**config.mk**
```make
export PLATFORM = ihp-sg13g2
export DESIGN_NAME = rgbled_seq
export DESIGN_NICKNAME = d
export VERILOG_FILES = /design/src/rtl/rgbled_seq.sv
export SDC_FILE = /design/constraint.sdc
export NUM_CORES = 1
export LEC_CHECK = 0
export BUFFER_PORTS_ARGS = -buffer_cell sg13g2_buf_2
export CAP_MARGIN = 40
export CORE_MARGIN = 20
export CORE_UTILIZATION = 40
export DETAILED_ROUTE_END_ITERATION = 7
export PLACE_DENSITY = 0.58
export SLEW_MARGIN = 15
export SYNTH_ARGS = -nofsm -noshare
export SYNTH_HDL_FRONTEND = slang
export SYNTH_SLANG_ARGS = --single-unit
```
**constraint.sdc**
```tcl
create_clock -name clk_i -period 1.5 [get_ports clk_i]
set_input_delay 0.225 -clock clk_i [delete_from_list [all_inputs] [get_ports clk_i]]
set_output_delay 0.225 -clock clk_i [all_outputs]
set_load 0.01 [all_outputs]
```
**src/rtl/rgbled_seq.sv**
```systemverilog
// Frame sequencer for a WS281x LED chain: holds the per-LED colour table and
// streams it in GRB order to ws281x_drv, then enforces the latch gap.
module rgbled_seq #(
  parameter int unsigned NumLeds     = 2,
  parameter int unsigned LatchCycles = 7500,
  parameter bit          AutoRefresh = 1'b0,
  localparam int unsigned IdxW       = (NumLeds > 1) ? $clog2(NumLeds) : 1
) (
  input  logic            clk_i,
  input  logic            rst_i,
  input  logic            wr_en_i,
  input  logic [IdxW-1:0] wr_idx_i,
  input  logic [23:0]     wr_data_i,
  input  logic            start_i,
  output logic            busy_o,
  output logic            go_o,
  output logic [23:0]     data_o,
  output logic            data_valid_o,
  output logic            data_last_o,
  input  logic            data_ack_i,
  input  logic            drv_idle_i
);

  localparam int unsigned CntW = (LatchCycles > 1) ? $clog2(LatchCycles) : 1;
  localparam logic [IdxW-1:0] LastIdx = IdxW'(NumLeds - 1);
  localparam logic [CntW-1:0] CntInit = CntW'(LatchCycles - 1);

  typedef enum logic [1:0] {
    ST_IDLE,
    ST_SEND,
    ST_DRAIN,
    ST_LATCH
  } state_e;

  state_e            state_q, state_d;
  logic              pending_q, pending_d;
  logic [IdxW-1:0]   idx_q, idx_d;
  logic [CntW-1:0]   cnt_q, cnt_d;
  logic [23:0]       table_q [NumLeds];
  logic [23:0]       table_d [NumLeds];
  logic [23:0]       data_q, data_d;
  logic              go_q, go_d;
  logic              valid_q, valid_d;
  logic              last_q, last_d;
  logic              busy_q, busy_d;

  logic              wr_ok;
  logic              load;
  logic [IdxW-1:0]   load_idx;
  logic [23:0]       load_raw;

  assign wr_ok = wr_en_i && (32'(wr_idx_i) < NumLeds);

  // Colour table update; out-of-range indices are dropped.
  always_comb begin
    table_d = table_q;
    if (wr_ok) begin
      table_d[wr_idx_i] = wr_data_i;
    end
  end

  // Word about to be loaded, with write-first bypass for the same index.
  always_comb begin
    load_idx = (state_q == ST_IDLE) ? '0 : idx_q + IdxW'(1);
    load_raw = (wr_ok && (wr_idx_i == load_idx)) ? wr_data_i : table_q[load_idx];
  end

  always_comb begin
    state_d   = state_q;
    pending_d = pending_q;
    idx_d     = idx_q;
    cnt_d     = cnt_q;
    data_d    = data_q;
    load      = 1'b0;

    case (state_q)
      ST_IDLE: begin
        if (pending_q) begin
          state_d   = ST_SEND;
          idx_d     = '0;
          pending_d = 1'b0;
          load      = 1'b1;
        end
      end
      ST_SEND: begin
        if (data_ack_i) begin
          if (last_q) begin
            state_d = ST_DRAIN;
          end else begin
            idx_d = idx_q + IdxW'(1);
            load  = 1'b1;
          end
        end
      end
      ST_DRAIN: begin
        if (drv_idle_i) begin
          cnt_d   = CntInit;
          state_d = ST_LATCH;
        end
      end
      ST_LATCH: begin
        if (cnt_q == '0) begin
          state_d = ST_IDLE;
        end else begin
          cnt_d = cnt_q - CntW'(1);
        end
      end
      default: state_d = ST_IDLE;
    endcase

    if (load) begin
      data_d = {load_raw[15:8], load_raw[23:16], load_raw[7:0]};
    end

    // A request landing on the IDLE->SEND edge re-arms one more frame.
    if (start_i || (AutoRefresh && wr_ok)) begin
      pending_d = 1'b1;
    end

    valid_d = (state_d == ST_SEND);
    go_d    = (state_d == ST_SEND) || (state_d == ST_DRAIN);
    busy_d  = (state_d != ST_IDLE);
    last_d  = (state_d == ST_SEND) && (idx_d == LastIdx);
  end

  always_ff @(posedge clk_i) begin
    if (rst_i) begin
      state_q   <= ST_IDLE;
      pending_q <= 1'b0;
      idx_q     <= '0;
      cnt_q     <= '0;
      table_q   <= '{default: '0};
      data_q    <= '0;
      go_q      <= 1'b0;
      valid_q   <= 1'b0;
      last_q    <= 1'b0;
      busy_q    <= 1'b0;
    end else begin
      state_q   <= state_d;
      pending_q <= pending_d;
      idx_q     <= idx_d;
      cnt_q     <= cnt_d;
      table_q   <= table_d;
      data_q    <= data_d;
      go_q      <= go_d;
      valid_q   <= valid_d;
      last_q    <= last_d;
      busy_q    <= busy_d;
    end
  end

  assign busy_o       = busy_q;
  assign go_o         = go_q;
  assign data_o       = data_q;
  assign data_valid_o = valid_q;
  assign data_last_o  = last_q;

endmodule

```
**ihp-sg13g2_excerpts/config.mk**
```make
# From ihp-sg13g2/config.mk (excerpt)
# A value set with ?= is a default, which the design's own settings replace.
export DONT_USE_CELLS += \
sg13g2_lgcp_1 \
sg13g2_sighold \
sg13g2_slgcp_1 \
sg13g2_dfrbp_2
export IO_PLACER_V ?= Metal2
export IO_PLACER_H ?= Metal3
export MIN_ROUTING_LAYER    ?= Metal2
export MAX_ROUTING_LAYER    ?= Metal5
```
**ihp-sg13g2_excerpts/tech.lef**
```lef
# From ihp-sg13g2/lef/sg13g2_tech.lef (excerpt)
LAYER Metal1
  TYPE ROUTING ;
  DIRECTION HORIZONTAL ;
  PITCH 0.42 ;
  WIDTH 0.16 ;
END Metal1
LAYER Metal2
  TYPE ROUTING ;
  DIRECTION VERTICAL ;
  PITCH 0.48 ;
  WIDTH 0.20 ;
END Metal2
LAYER Metal3
  TYPE ROUTING ;
  DIRECTION HORIZONTAL ;
  PITCH 0.42 ;
  WIDTH 0.20 ;
END Metal3
LAYER Metal4
  TYPE ROUTING ;
  DIRECTION VERTICAL ;
  PITCH 0.48 ;
  WIDTH 0.20 ;
END Metal4
LAYER Metal5
  TYPE ROUTING ;
  DIRECTION HORIZONTAL ;
  PITCH 0.42 ;
  WIDTH 0.20 ;
END Metal5
# From ihp-sg13g2/lef/sg13g2_stdcell.lef (excerpt)
SITE CoreSite
  CLASS CORE ;
  SIZE 0.48 BY 3.78 ;
END CoreSite
```
**ihp-sg13g2_excerpts/setRC.tcl**
```tcl
# From ihp-sg13g2/setRC.tcl (excerpt)
# Resistance in kohm and capacitance in pF, per um of wire. Final timing uses extracted values instead.
set_layer_rc -layer Metal2 -resistance 2.53519E-03 -capacitance 1.69121E-04
set_layer_rc -layer Metal3 -resistance 1.54329E-03 -capacitance 1.82832E-04
set_layer_rc -layer Metal4 -resistance 6.31424E-04 -capacitance 1.66454E-04
set_layer_rc -layer Metal5 -resistance 6.84051E-04 -capacitance 8.57431E-05
set_wire_rc -signal -resistance 2.07259E-03 -capacitance 1.73072E-04
set_wire_rc -clock -resistance 2.48603E-03 -capacitance 1.44812E-04
```
**ihp-sg13g2_excerpts/cells.lib**
```liberty
/* Parts of the Liberty data used for synthesis and timing (excerpt, values as in the source).
   Cells: for some kinds of gate, the type with the most instances after synthesis of run 1. Some
   cells of the worst setup path after synthesis of run 1 are included. Delay tables are given for
   some arcs of that path, cut to the rows and columns near its slews and loads. Of an arc's
   conditions, only those that set its delay on the path are kept. Further tables are examples, with
   their first few index points only. Other cells, attributes and tables are omitted. */
/* ihp-sg13g2/lib/sg13g2_stdcell_typ_1p20V_25C.lib */
library (sg13g2_stdcell_typ_1p20V_25C) {
  delay_model : table_lookup;
  capacitive_load_unit (1,pf);
  leakage_power_unit : "1pW";
  time_unit : "1ns";
  voltage_unit : "1V";
  nom_temperature : 25;
  nom_voltage : 1.2;
  operating_conditions (sg13g2_stdcell_typ_1p20V_25C) {
    process : 1;
    temperature : 25;
    voltage : 1.2;
  }
  lu_table_template (TIMING_DELAY_7x7ds1) {
    variable_1 : input_net_transition;
    variable_2 : total_output_net_capacitance;
  }
  power_lut_template (passive_POWER_7x1ds1) {
    variable_1 : input_transition_time;
  }
  cell (sg13g2_a21o_1) {
    area : 12.7008;
    pin (X) {
      direction : "output";
      function : "((A1*A2)+B1)";
      max_capacitance : 0.3;
      timing () {
        related_pin : "A2";
        timing_sense : positive_unate;
        timing_type : combinational;
        when : "!B1";
        cell_rise (TIMING_DELAY_7x7ds1) {
          index_1 ("0.0186, 0.0966");
          index_2 ("0.001, 0.0234, 0.039");
          values ( \
            "0.0846909, 0.155278, 0.199183", \
            "0.117911, 0.188922, 0.232824" \
          );
        }
      }
    }
    pin (A1) {
      direction : "input";
      capacitance : 0.00271758;
    }
    pin (A2) {
      direction : "input";
      capacitance : 0.00280734;
    }
    pin (B1) {
      direction : "input";
      capacitance : 0.00263163;
    }
  }
  cell (sg13g2_buf_16) {
    area : 45.36;
    pin (X) {
      direction : "output";
      function : "A";
      max_capacitance : 4.8;
      timing () {
        related_pin : "A";
        timing_sense : positive_unate;
        timing_type : combinational;
        cell_fall (TIMING_DELAY_7x7ds1) {
          index_1 ("0.0186, 0.0966");
          index_2 ("0.001, 0.3744");
          values ( \
            "0.0631229, 0.12956", \
            "0.100157, 0.167888" \
          );
        }
      }
    }
    pin (A) {
      direction : "input";
      capacitance : 0.0170499;
    }
  }
  cell (sg13g2_dfrbpq_1) {
    area : 48.9888;
    cell_leakage_power : 510.516;
    pin (Q) {
      direction : "output";
      function : "IQ";
      max_capacitance : 0.3;
      timing () {
        related_pin : "CLK";
        timing_sense : non_unate;
        timing_type : rising_edge;
        cell_fall (TIMING_DELAY_7x7ds1) {
          index_1 ("0.0186, 0.0966");
          index_2 ("0.001, 0.0234");
          values ( \
            "0.154285, 0.209118", \
            "0.191894, 0.246853" \
          );
        }
      }
    }
    pin (CLK) {
      direction : "input";
      capacitance : 0.00276968;
      internal_power () {
        rise_power (passive_POWER_7x1ds1) {
          index_1 ("0.0186, 0.0966, 0.174");
          values ( \
            "0.0110468, 0.0106605, 0.0106869" \
          );
        }
      }
    }
    pin (D) {
      direction : "input";
      capacitance : 0.00141962;
    }
    pin (RESET_B) {
      direction : "input";
      capacitance : 0.00508666;
    }
    ff (IQ,IQN) {
      clear : "RESET_B'";
      clocked_on : "CLK";
      next_state : "D";
    }
  }
  cell (sg13g2_nand2_1) {
    area : 7.2576;
    cell_leakage_power : 81.2456;
    pin (Y) {
      direction : "output";
      function : "!(A*B)";
      max_capacitance : 0.3;
    }
    pin (A) {
      direction : "input";
      capacitance : 0.00288593;
    }
    pin (B) {
      direction : "input";
      capacitance : 0.00297812;
    }
  }
  cell (sg13g2_nor3_2) {
    area : 16.3296;
    pin (Y) {
      direction : "output";
      function : "!(A+B+C)";
      max_capacitance : 0.6;
      timing () {
        related_pin : "B";
        timing_sense : negative_unate;
        timing_type : combinational;
        cell_rise (TIMING_DELAY_7x7ds1) {
          index_1 ("0.0186, 0.0966");
          index_2 ("0.001, 0.0468");
          values ( \
            "0.0646975, 0.269395", \
            "0.0892436, 0.298488" \
          );
        }
      }
    }
    pin (A) {
      direction : "input";
      capacitance : 0.00575969;
    }
    pin (B) {
      direction : "input";
      capacitance : 0.0057518;
    }
    pin (C) {
      direction : "input";
      capacitance : 0.00557185;
    }
  }
  cell (sg13g2_o21ai_1) {
    area : 9.072;
    cell_leakage_power : 126.64;
    pin (Y) {
      direction : "output";
      function : "!((A1+A2)*B1)";
      max_capacitance : 0.3;
      timing () {
        related_pin : "A2";
        timing_sense : negative_unate;
        timing_type : combinational;
        cell_rise (TIMING_DELAY_7x7ds1) {
          index_1 ("0.0966, 0.174");
          index_2 ("0.001, 0.0234");
          values ( \
            "0.0878974, 0.251992", \
            "0.108542, 0.286795" \
          );
        }
      }
    }
    pin (A1) {
      direction : "input";
      capacitance : 0.00337155;
    }
    pin (A2) {
      direction : "input";
      capacitance : 0.0033406;
    }
    pin (B1) {
      direction : "input";
      capacitance : 0.00320963;
    }
  }
  cell (sg13g2_or3_1) {
    area : 12.7008;
    pin (X) {
      direction : "output";
      function : "(A+B+C)";
      max_capacitance : 0.3;
      timing () {
        related_pin : "A";
        timing_sense : positive_unate;
        timing_type : combinational;
        cell_fall (TIMING_DELAY_7x7ds1) {
          index_1 ("0.0186, 0.0966");
          index_2 ("0.001, 0.0234");
          values ( \
            "0.132965, 0.207909", \
            "0.159973, 0.235072" \
          );
        }
      }
    }
    pin (A) {
      direction : "input";
      capacitance : 0.00259423;
    }
    pin (B) {
      direction : "input";
      capacitance : 0.00252763;
    }
    pin (C) {
      direction : "input";
      capacitance : 0.00240308;
    }
  }
}
```
After elaboration in Yosys (flattened, before gate mapping)
Index checks and enable logic that the tools add are counted.
- bits of input ports: 31
- bits in registers: 93
- bitwise operators: 2
- add/subtract/negate cells: 2
- mux-type cells: 27
- $lt $le $gt $ge: 3
- reductions and logical operators: 10
- equal/unequal tests: 8
- operators by type and width (operator ; number):
    $mux W24 ; 5
    $bwmux W48 ; 1
    $mux W13 ; 2
    $pmux W13 S2 ; 1
    $demux W24 S1 ; 1
    $logic_not A13 Y1 ; 1
    $sub A13 B1 Y13 const B ; 1
    $mux W2 ; 5
    $mux W1 ; 9
    $pmux W2 S4 ; 1
    $eq A2 B2 Y1 const B ; 3
    $reduce_bool A2 Y1 ; 3
    $eq A2 B1 Y1 const B ; 2
    $ge A2 B2 Y1 const B ; 2
    $ne A2 B2 Y1 const B ; 2
    $not A1 Y2 ; 2
    $pmux W1 S2 ; 2
    $logic_and A1 B1 Y1 ; 3
    $reduce_and A3 Y1 ; 1
    $logic_not A2 Y1 ; 1
    $lt A2 B1 Y1 const B ; 1
    $add A1 B1 Y1 const B ; 1
    $eq A1 B1 Y1 ; 1
    $logic_or A1 B1 Y1 ; 1

Logic depth before layout (Yosys ltp)
Gate-level depths: netlist of run 1.
- depth in word-level cells: 7
- mapped depth: 8
- depth with buffers taken out: 5

Worst setup path before layout of run 1
OpenSTA, ideal clock, no wires.
- path kind: register to register
- from: reg cnt_q[0]
- to: reg cnt_q[9]
- arrival: 982 ps
- clock period less this slack: 1099 ps
- slack: 401 ps
- required time: 1383 ps
- cell stages (with the launch flop): 8
- library setup time: 117 ps
- cell sequence: dfrbpq_1 > buf_16 > or3_1 > buf_4 > nor3_2 > a21oi_2 > o21ai_1 > a21o_1
- word-level cells in the longest chain between the ends: 3
- RTL lines (element ; line ; RTL):
    from (decl) ; 38 ; logic [CntW-1:0] cnt_q, cnt_d;
    from (signal assigned) ; 142 ; cnt_q <= cnt_d;
    $sub A13 B1 Y13 / $logic_not A13 Y1 (equally long branches) ; 105, 102 ;
    $mux W13 / $ne A2 B2 Y1 (equally long branches) ; n/a ;
    $pmux W13 S2 / $reduce_and A3 Y1 (equally long branches) ; n/a ;
Several ways; a longest one is shown, not always the timed one. The select of a mux whose other input is x is not followed.
A chain may end at the register's enable or synchronous reset.

Worst setup path in the final report of run 1
- from: reg state_q[0]
- to: reg data_q[3], in the netlist data_o[3]
- word-level cells in the longest chain between the ends: 7
- RTL lines (element ; line ; RTL):
    from (decl) ; 35 ; state_e state_q, state_d;
    from (signal assigned) ; 139 ; state_q <= state_d;
    $logic_not A2 Y1 ; 64, 76 ;
    $mux W1 ; 64 ; load_idx = (state_q == ST_IDLE) ? '0 : idx_q + IdxW'(1);
    $not A1 Y2 (implied by the code) ; 65 ; load_raw = (wr_ok && (wr_idx_i == load_idx)) ? wr_data_i : table_q[load_idx];
    $mux W24 (implied by the code) (3 in series) ; 65 ;
    $mux W24 ; 65 ;
    to (signal assigned) ; 144 ; data_q <= data_d;
    to (decl) ; 41 ; logic [23:0] data_q, data_d;
Several ways; a longest one is shown, not always the timed one. The select of a mux whose other input is x is not followed.

Cells and area after synthesis of run 1, for the excerpt's cell types
- cells by type (cell ; number ; total area (um^2)):
    nand2_1 ; 131 ; 950.7
    dfrbpq_1 ; 93 ; 4556.0
    o21ai_1 ; 63 ; 571.5
    nor3_2 ; 3 ; 49.0
    a21o_1 ; 3 ; 38.1
    or3_1 ; 2 ; 25.4
    buf_16 ; 1 ; 45.4
    other types (27) ; 224 ; 2240.7
    total ; 520 ; 8476.8

Worst setup path after synthesis of run 1, arc by arc
OpenSTA, ideal clock, no wires.
- path kind: register to register
- launch clock arrival: 0.0000 ns
- arcs (cell ; timing arc ; transitions ; input transition (ns) ; fanout ; output load (pF) ; cell delay (ns)):
    dfrbpq_1 ; CLK -> Q ; rise -> fall ; 0.0000 ; 1 ; 0.0168 ; 0.1839
    buf_16 ; A -> X ; fall -> fall ; 0.0597 ; 7 ; 0.0235 ; 0.0867
    or3_1 ; A -> X ; fall -> fall ; 0.0218 ; 1 ; 0.0036 ; 0.1426
    buf_4 ; A -> X ; fall -> fall ; 0.0361 ; 4 ; 0.0153 ; 0.0807
    nor3_2 ; B -> Y ; fall -> rise ; 0.0273 ; 5 ; 0.0180 ; 0.1438
    a21oi_2 ; A1 -> Y ; rise -> fall ; 0.1501 ; 7 ; 0.0215 ; 0.1318
    o21ai_1 ; A2 -> Y ; fall -> rise ; 0.0998 ; 1 ; 0.0028 ; 0.1024
    a21o_1 ; A2 -> X ; rise -> rise ; 0.0766 ; 1 ; 0.0014 ; 0.1107
- arrival: 0.9825 ns
- required time: 1.3833 ns
- slack: 0.4008 ns

==> results.ini, run 1 <==
[routing]
drtIter0Drc = 159
drtAntennaViolNets = 0
post_drt_wl_per_cell_um = 22.6
vias = 3819
drcViolationCount = 0
drt-pass1-iter-count = 4
viasPerCell = 5.45
wl_um = 15800

[placement]
dp_hpwl_um = 12400
gp_congestion = 0.483
pre_cts_ws_ns = 0.112
io_buffers = 58

[yosys]
yosysWarnings = 1
syn_area_per_cell_um2 = 16.3
yosys.area.top_type = dfrbpq_1
synth_top_area_frac = 0.537
synthCells = 520
ys_seq_area_frac = 0.537
yosys-top-cells-area = dfrbpq_1, nand2_1, o21ai_1
synth_seq_cells = 93
synth_cell_types = 34
synth_area_mm2 = 0.00848
synth_ff_type = dfrbpq_1

[status]
violations = fanout limit
status = complete, but fails checks

[setup_path]
crit_buf_inv = 1
critPathArrivalTime_ns = 1.47
r2r_start = state_q[0]$_SDFF_PP0_
criticalPathCategory = reg -> reg
reg2reg_depth = 6
path_max_fanout = 7
reg2reg_slack_ns = 0.19
cp_slowest_cell = nor2b_1
cpPeakStageDelay_ns = 0.30
cp-start-kind = register
cp_top_family = simple AND/OR/NAND/NOR gates
cp-end-kind = register
rr_endpoint = data_o[3]$_SDFFE_PP0P_
crit_chain = nand3b_1 > a21oi_1 > nor2b_1 > buf_1 > o21ai_1 > o21ai_1
crit_top_cell = o21ai_1
cp.required_ns = 1.66

[layout]
area_growth_syn_to_layout_pct = 22.8
fin_util = 0.514
layout_common_cells = nand2_1, dfrbpq_1, tiehi
num-nets-final = 731
mostFrequentLayoutCell = nand2_1
diodes = 0
drive_above_1_share = 0.123

[grt]
grt_util_metal2 = 0.159
globalRoutemetal3Util = 0.101
grt-ovfl-total = 0
grt_max_degree = 17
gr-usage-all-layers = 0.0635
grt_pass1_vias = 4019
use_metal4 = 0
grt_first_pass_wirelength_um = 25100
top_usage_layer = Metal2
grt_antenna_before_repair = 0

[cts]
cts-root-buf = buf_8
clk_pin_slew_ns = 0.03
clk_latency_ns = 0.29
numClockSinks = 93
cts_hold_buffers = 0
h-tree-depth = 4
cts_buffers = 17
clock_path_buffers = 2
cts_tree = built

[flow_run]
drv_cap = 0

[pwr]
total_leakage_power_uw = 0.662
combPwrFrac = 0.065
power.internal_uw = 5250
seq_power_share = 0.562
clkPwrFrac = 0.373
ir_drop_uv = 9220
p_switching_uw = 1020
power.density_mw_per_mm2 = 603
switching_share = 0.163

[floorplanning]
core_area_mm2 = 0.0203
dieArea_mm2 = 0.0344
dieWidth_um = 186
rows = 37
tap_cells = 0
start_util = 0.418
io_pins = 59
die_h_um = 186

[sta]
maxSlewHeadroom = 0.894
fmax_mhz = 762
worst_slew_pin_slew_ns = 0.267
period_share = 0.875
fin_ws_ns = 0.188
timing.final.crit_period_ns = 1.31
fin_skew_ns = 0.00160
tns_ns = 0
slew_violations = 0
rsz0062_at_grt = no
setup_violations = 0
drv_fanout = 1
hold_violations = 0

[hold_path]
min_from = start_i
holdPathEnd = pending_q$_SDFFE_PP0P_
hold_depth = 3
holdCritPathClass = in -> reg

==> logic make-up (layout without fill, tap and decap cells) <==
kind of cell,count (synthesis),after routing,synth area share
mux,25,25,0.0535
other cells,1,93,0.000856
compound gates,134,134,0.148
flops,93,93,0.537
simple gates,220,220,0.208
buf+inv,47,136,0.0520
==> through the flow <==
step	hold slack (ns)	instance area [um^2]	total power, uW	instances
floorplan	0.277	9140	3810	612
global placement	0.272	9630	3960	680
detailed placement	0.275	9630	3970	680
CTS	0.0958	10400	6330	700
global route	0.101	10400	6470	701
finish	0.106	10400	6280	701
==> worst max path at each step <==
stage / cells past startpoint / endpoint / start
final: 6 / data_o[3]$_SDFFE_PP0P_ / state_q[0]$_SDFF_PP0_
after detailed placement: 6 / data_o[6]$_SDFFE_PP0P_ / state_q[0]$_SDFF_PP0_
after global routing: 6 / data_o[21]$_SDFFE_PP0P_ / state_q[0]$_SDFF_PP0_
after CTS: 6 / data_o[6]$_SDFFE_PP0P_ / state_q[0]$_SDFF_PP0_
after floorplan: 7 / cnt_q[9]$_SDFFE_PP0P_ / cnt_q[0]$_SDFFE_PP0P_
after global placement: 6 / data_o[1]$_SDFFE_PP0P_ / state_q[0]$_SDFF_PP0_
==> synth_stat cells (4+ instances only) <==
library cell	count
a21oi_1	62
and2_1	4
buf_1	23
buf_2	11
dfrbpq_1	93
inv_1	7
mux2_1	25
nand2_1	131
nand2b_1	7
nand3_1	5
nor2_1	41
nor2b_1	4
nor3_1	9
o21ai_1	63
==> worst reg2reg max path, stage by stage, from the launching register on <==
cell	delay, ns
dfrbpq_1	0.22
nand3b_1	0.10
a21oi_1	0.17
nor2b_1	0.30
buf_1	0.22
o21ai_1	0.07
o21ai_1	0.09
==> metal layers <==
layer   part of all wire  routed length (um)
Metal4            0.0081                 128
Metal3              0.44                6940
Metal2              0.55                8760
Metal5                 0                   0
==> what timing repair did <==
item                                    in CTS  in global routing
endpoints found under the setup margin       0                  9
gates resized for setup                      0                  0
setup buffers                                0                  1
==> state kept, by name (all words and copies together) (netlist names) <==
signal,count
data_o,24
data_last_o,1
cnt_q,13
table_q,48
data_valid_o,1
idx_q,1
busy_o,1
pending_q,1
state_q,2
go_o,1
==> area by class of cell <==
cell class                      instances  area (um^2)
Clock buffer                           17          749
Timing Repair Buffer                  109          904
Inverter                                7         38.1
Fill cell                            1201         9860
Multi-Input combinational cell        379         3470
Sequential cell                        93         4560
Tie cell                               93          675
Clock inverter                          3         16.3
==> power by group through the flow <==
stage / Sequential (uW) / Clock, uW / Combinational (uW)
floorplan: 3560 / 0 / 256
global placement: 3560 / 0 / 406
global route: 3540 / 2470 / 463
CTS: 3530 / 2390 / 410
finish: 3530 / 2340 / 410
detailed placement: 3560 / 0 / 409
Note: power is estimated with default switching activity, not from simulation.
==> inputs of run 2 (changes only) <==
--- a/config.mk
+++ b/config.mk
@@ -7,6 +7,7 @@
 export LEC_CHECK = 0
 export BUFFER_PORTS_ARGS = -buffer_cell sg13g2_buf_2
 export CAP_MARGIN = 40
+export CORE_ASPECT_RATIO = 1.25
 export CORE_MARGIN = 20
 export CORE_UTILIZATION = 40
 export DETAILED_ROUTE_END_ITERATION = 7
==> run 2 against run 1 <==
  * Sequential share of layout area down 0.053 points
  * Via count about the same
  * Largest cell class unchanged
  * Critical path type unchanged
  * Core utilization down 0.69 points
  * The run still ends with fanout limit unresolved
  * Largest power group unchanged
  * Hold slack worse by 0.014 ns
  * Non-clock buffer count down 4
  * Final cell count down 0.57%
  * Clock skew up 0.0070 ns
  * Sequential power about the same
  * Register-to-register slack better by 0.06 ns
  * Total power up 0.29%
==> results.ini, run 2 (synthesis results as in run 1) <==
[cts]
cts_hold_buffers = 0  ; unchanged
cts-root-buf = buf_8
cts_buffers = 17  ; unchanged
post_cts_resize_count = 0  ; unchanged
h-tree-depth = 4  ; unchanged
clk_pin_slew_ns = 0.03  ; about the same
clk_latency_ns = 0.30  ; about the same
clock_path_buffers = 2  ; unchanged
cts_tree = built
cts_setup_buffers = 0  ; unchanged
numClockSinks = 93  ; unchanged

[layout]
largest_reg_flops = 48  ; unchanged
largest_register = table_q
final_area_mm2 = 0.0104  ; +0.12%
area_growth_syn_to_layout_pct = 23.0
drive_above_1_share = 0.133  ; +0.0107
mostFrequentLayoutCell = nand2_1
diodes = 0  ; unchanged
num-nets-final = 727  ; -0.55%
layout_common_cells = nand2_1, dfrbpq_1, tiehi

[sta]
hold_violations = 0  ; unchanged
setup_violations = 0  ; unchanged
timing.final.crit_period_ns = 1.25  ; -0.0637 ns
tns_ns = 0  ; unchanged
fmax_mhz = 801  ; +5.1%
maxSlewHeadroom = 0.889  ; -0.00500
worst_slew_pin_slew_ns = 0.279  ; +0.0126 ns
period_share = 0.832  ; -0.0425
slew_violations = 0  ; unchanged
drv_fanout = 1  ; unchanged
fin_skew_ns = 0.00856  ; +0.00696 ns
rsz0062_at_grt = no

[floorplanning]
dieWidth_um = 170  ; -8.3%
start_util = 0.412  ; -0.00612
tap_cells = 0  ; unchanged
rows = 42  ; +14%
dieArea_mm2 = 0.0345  ; +0.21%
die_h_um = 203  ; +9.3%
core_area_mm2 = 0.0206  ; +1.5%
io_pins = 59  ; unchanged

[grt]
gr-usage-all-layers = 0.0661  ; +0.00260
grt_first_pass_wirelength_um = 26000  ; +3.6%
top_usage_layer = Metal2
grt_antenna_before_repair = 0  ; unchanged
grt_max_degree = 17  ; unchanged
grt_pass1_vias = 3956  ; -1.6%
grt-ovfl-total = 0  ; unchanged
globalRoutemetal3Util = 0.0984  ; -0.00265
use_metal4 = 0.00143  ; +0.00143
grt_util_metal2 = 0.173  ; +0.0133

[routing]
drtIter0Drc = 144  ; -9.4%
viasPerCell = 5.47  ; +0.49%
vias = 3816  ; -0.079%
drcViolationCount = 0  ; unchanged
drt-pass1-iter-count = 4  ; unchanged
drtAntennaViolNets = 0  ; unchanged
wl_um = 16300  ; +3.0%
post_drt_wl_per_cell_um = 23.4  ; +3.6%

[setup_path]
cp.required_ns = 1.67  ; about the same
cp-end-kind = register
path_max_fanout = 8  ; +1
cp-start-kind = register
criticalPathCategory = reg -> reg
critPathArrivalTime_ns = 1.42  ; -0.05 ns

[status]
violations = fanout limit
status = complete, but fails checks

[placement]
post_dp_cell_area_mm2 = 0.00966  ; +0.28%
dp_hpwl_um = 12700  ; +2.3%
io_buffers = 58  ; unchanged
gp_congestion = 0.485  ; +0.29%

[hold_path]
holdCritPathClass = in -> reg

[pwr]
power.density_mw_per_mm2 = 604  ; +0.17%
ir_drop_uv = 6150  ; -33%
total_leakage_power_uw = 0.682  ; +2.9%

[flow_run]
drv_cap = 0  ; unchanged

run 2: cell type report:
cell class | instances | area, um^2
tie | 93 | 675
clock buffer | 17 | 749
sequential | 93 | 4560
multi-input combinational | 379 | 3470
inverter | 7 | 38.1
fill | 1216 | 10200
timing repair buffer | 105 | 916
clock inverter | 3 | 16.3
run 2: path summary, 6_finish.rpt:
kind | slack, ns | depth (start not counted) | to | from
max | 0.25 | 7 | data_o[5]$_SDFFE_PP0P_ | state_q[0]$_SDFF_PP0_
min | 0.09 | 3 | pending_q$_SDFFE_PP0P_ | start_i
max reg2reg | 0.25 | 7 | data_o[5]$_SDFFE_PP0P_ | state_q[0]$_SDFF_PP0_
min reg2reg | 0.28 | 2 | data_o[22]$_SDFFE_PP0P_ | data_o[22]$_SDFFE_PP0P_
run 2: per-layer routing:
layer	up-vias	wire (um)
Metal2	1663	9230
Metal5	-	0
Metal1	2088	-
Metal4	0	406
Metal3	65	6670
run 2: stage by stage:
stage                     instances  power, uW  setup WS [ns]  hold slack, ns   util
after floorplan                 612       3810          0.401           0.277      -
after global placement          677       3970          0.237           0.273  0.469
after detailed placement        677       3980          0.203           0.280  0.469
after CTS                       697       6350          0.249          0.0830  0.507
after global routing            697       6500          0.132          0.0940  0.507
final                           697       6300          0.251          0.0921  0.507
run 2: worst max-delay path: stages, from the launching register on:
cell and delay, ns:
dfrbpq_1 0.21, nand3b_1 0.10, a21oi_1 0.14, nor2b_1 0.14
buf_1 0.14, buf_1 0.21, o21ai_1 0.09, o21ai_1 0.09
run 2: where the power goes:
part | switching (uW) | internal (uW)
registers | 35.6 | 3490
clock network | 746 | 1600
logic | 252 | 170
total | 1030 | 5260
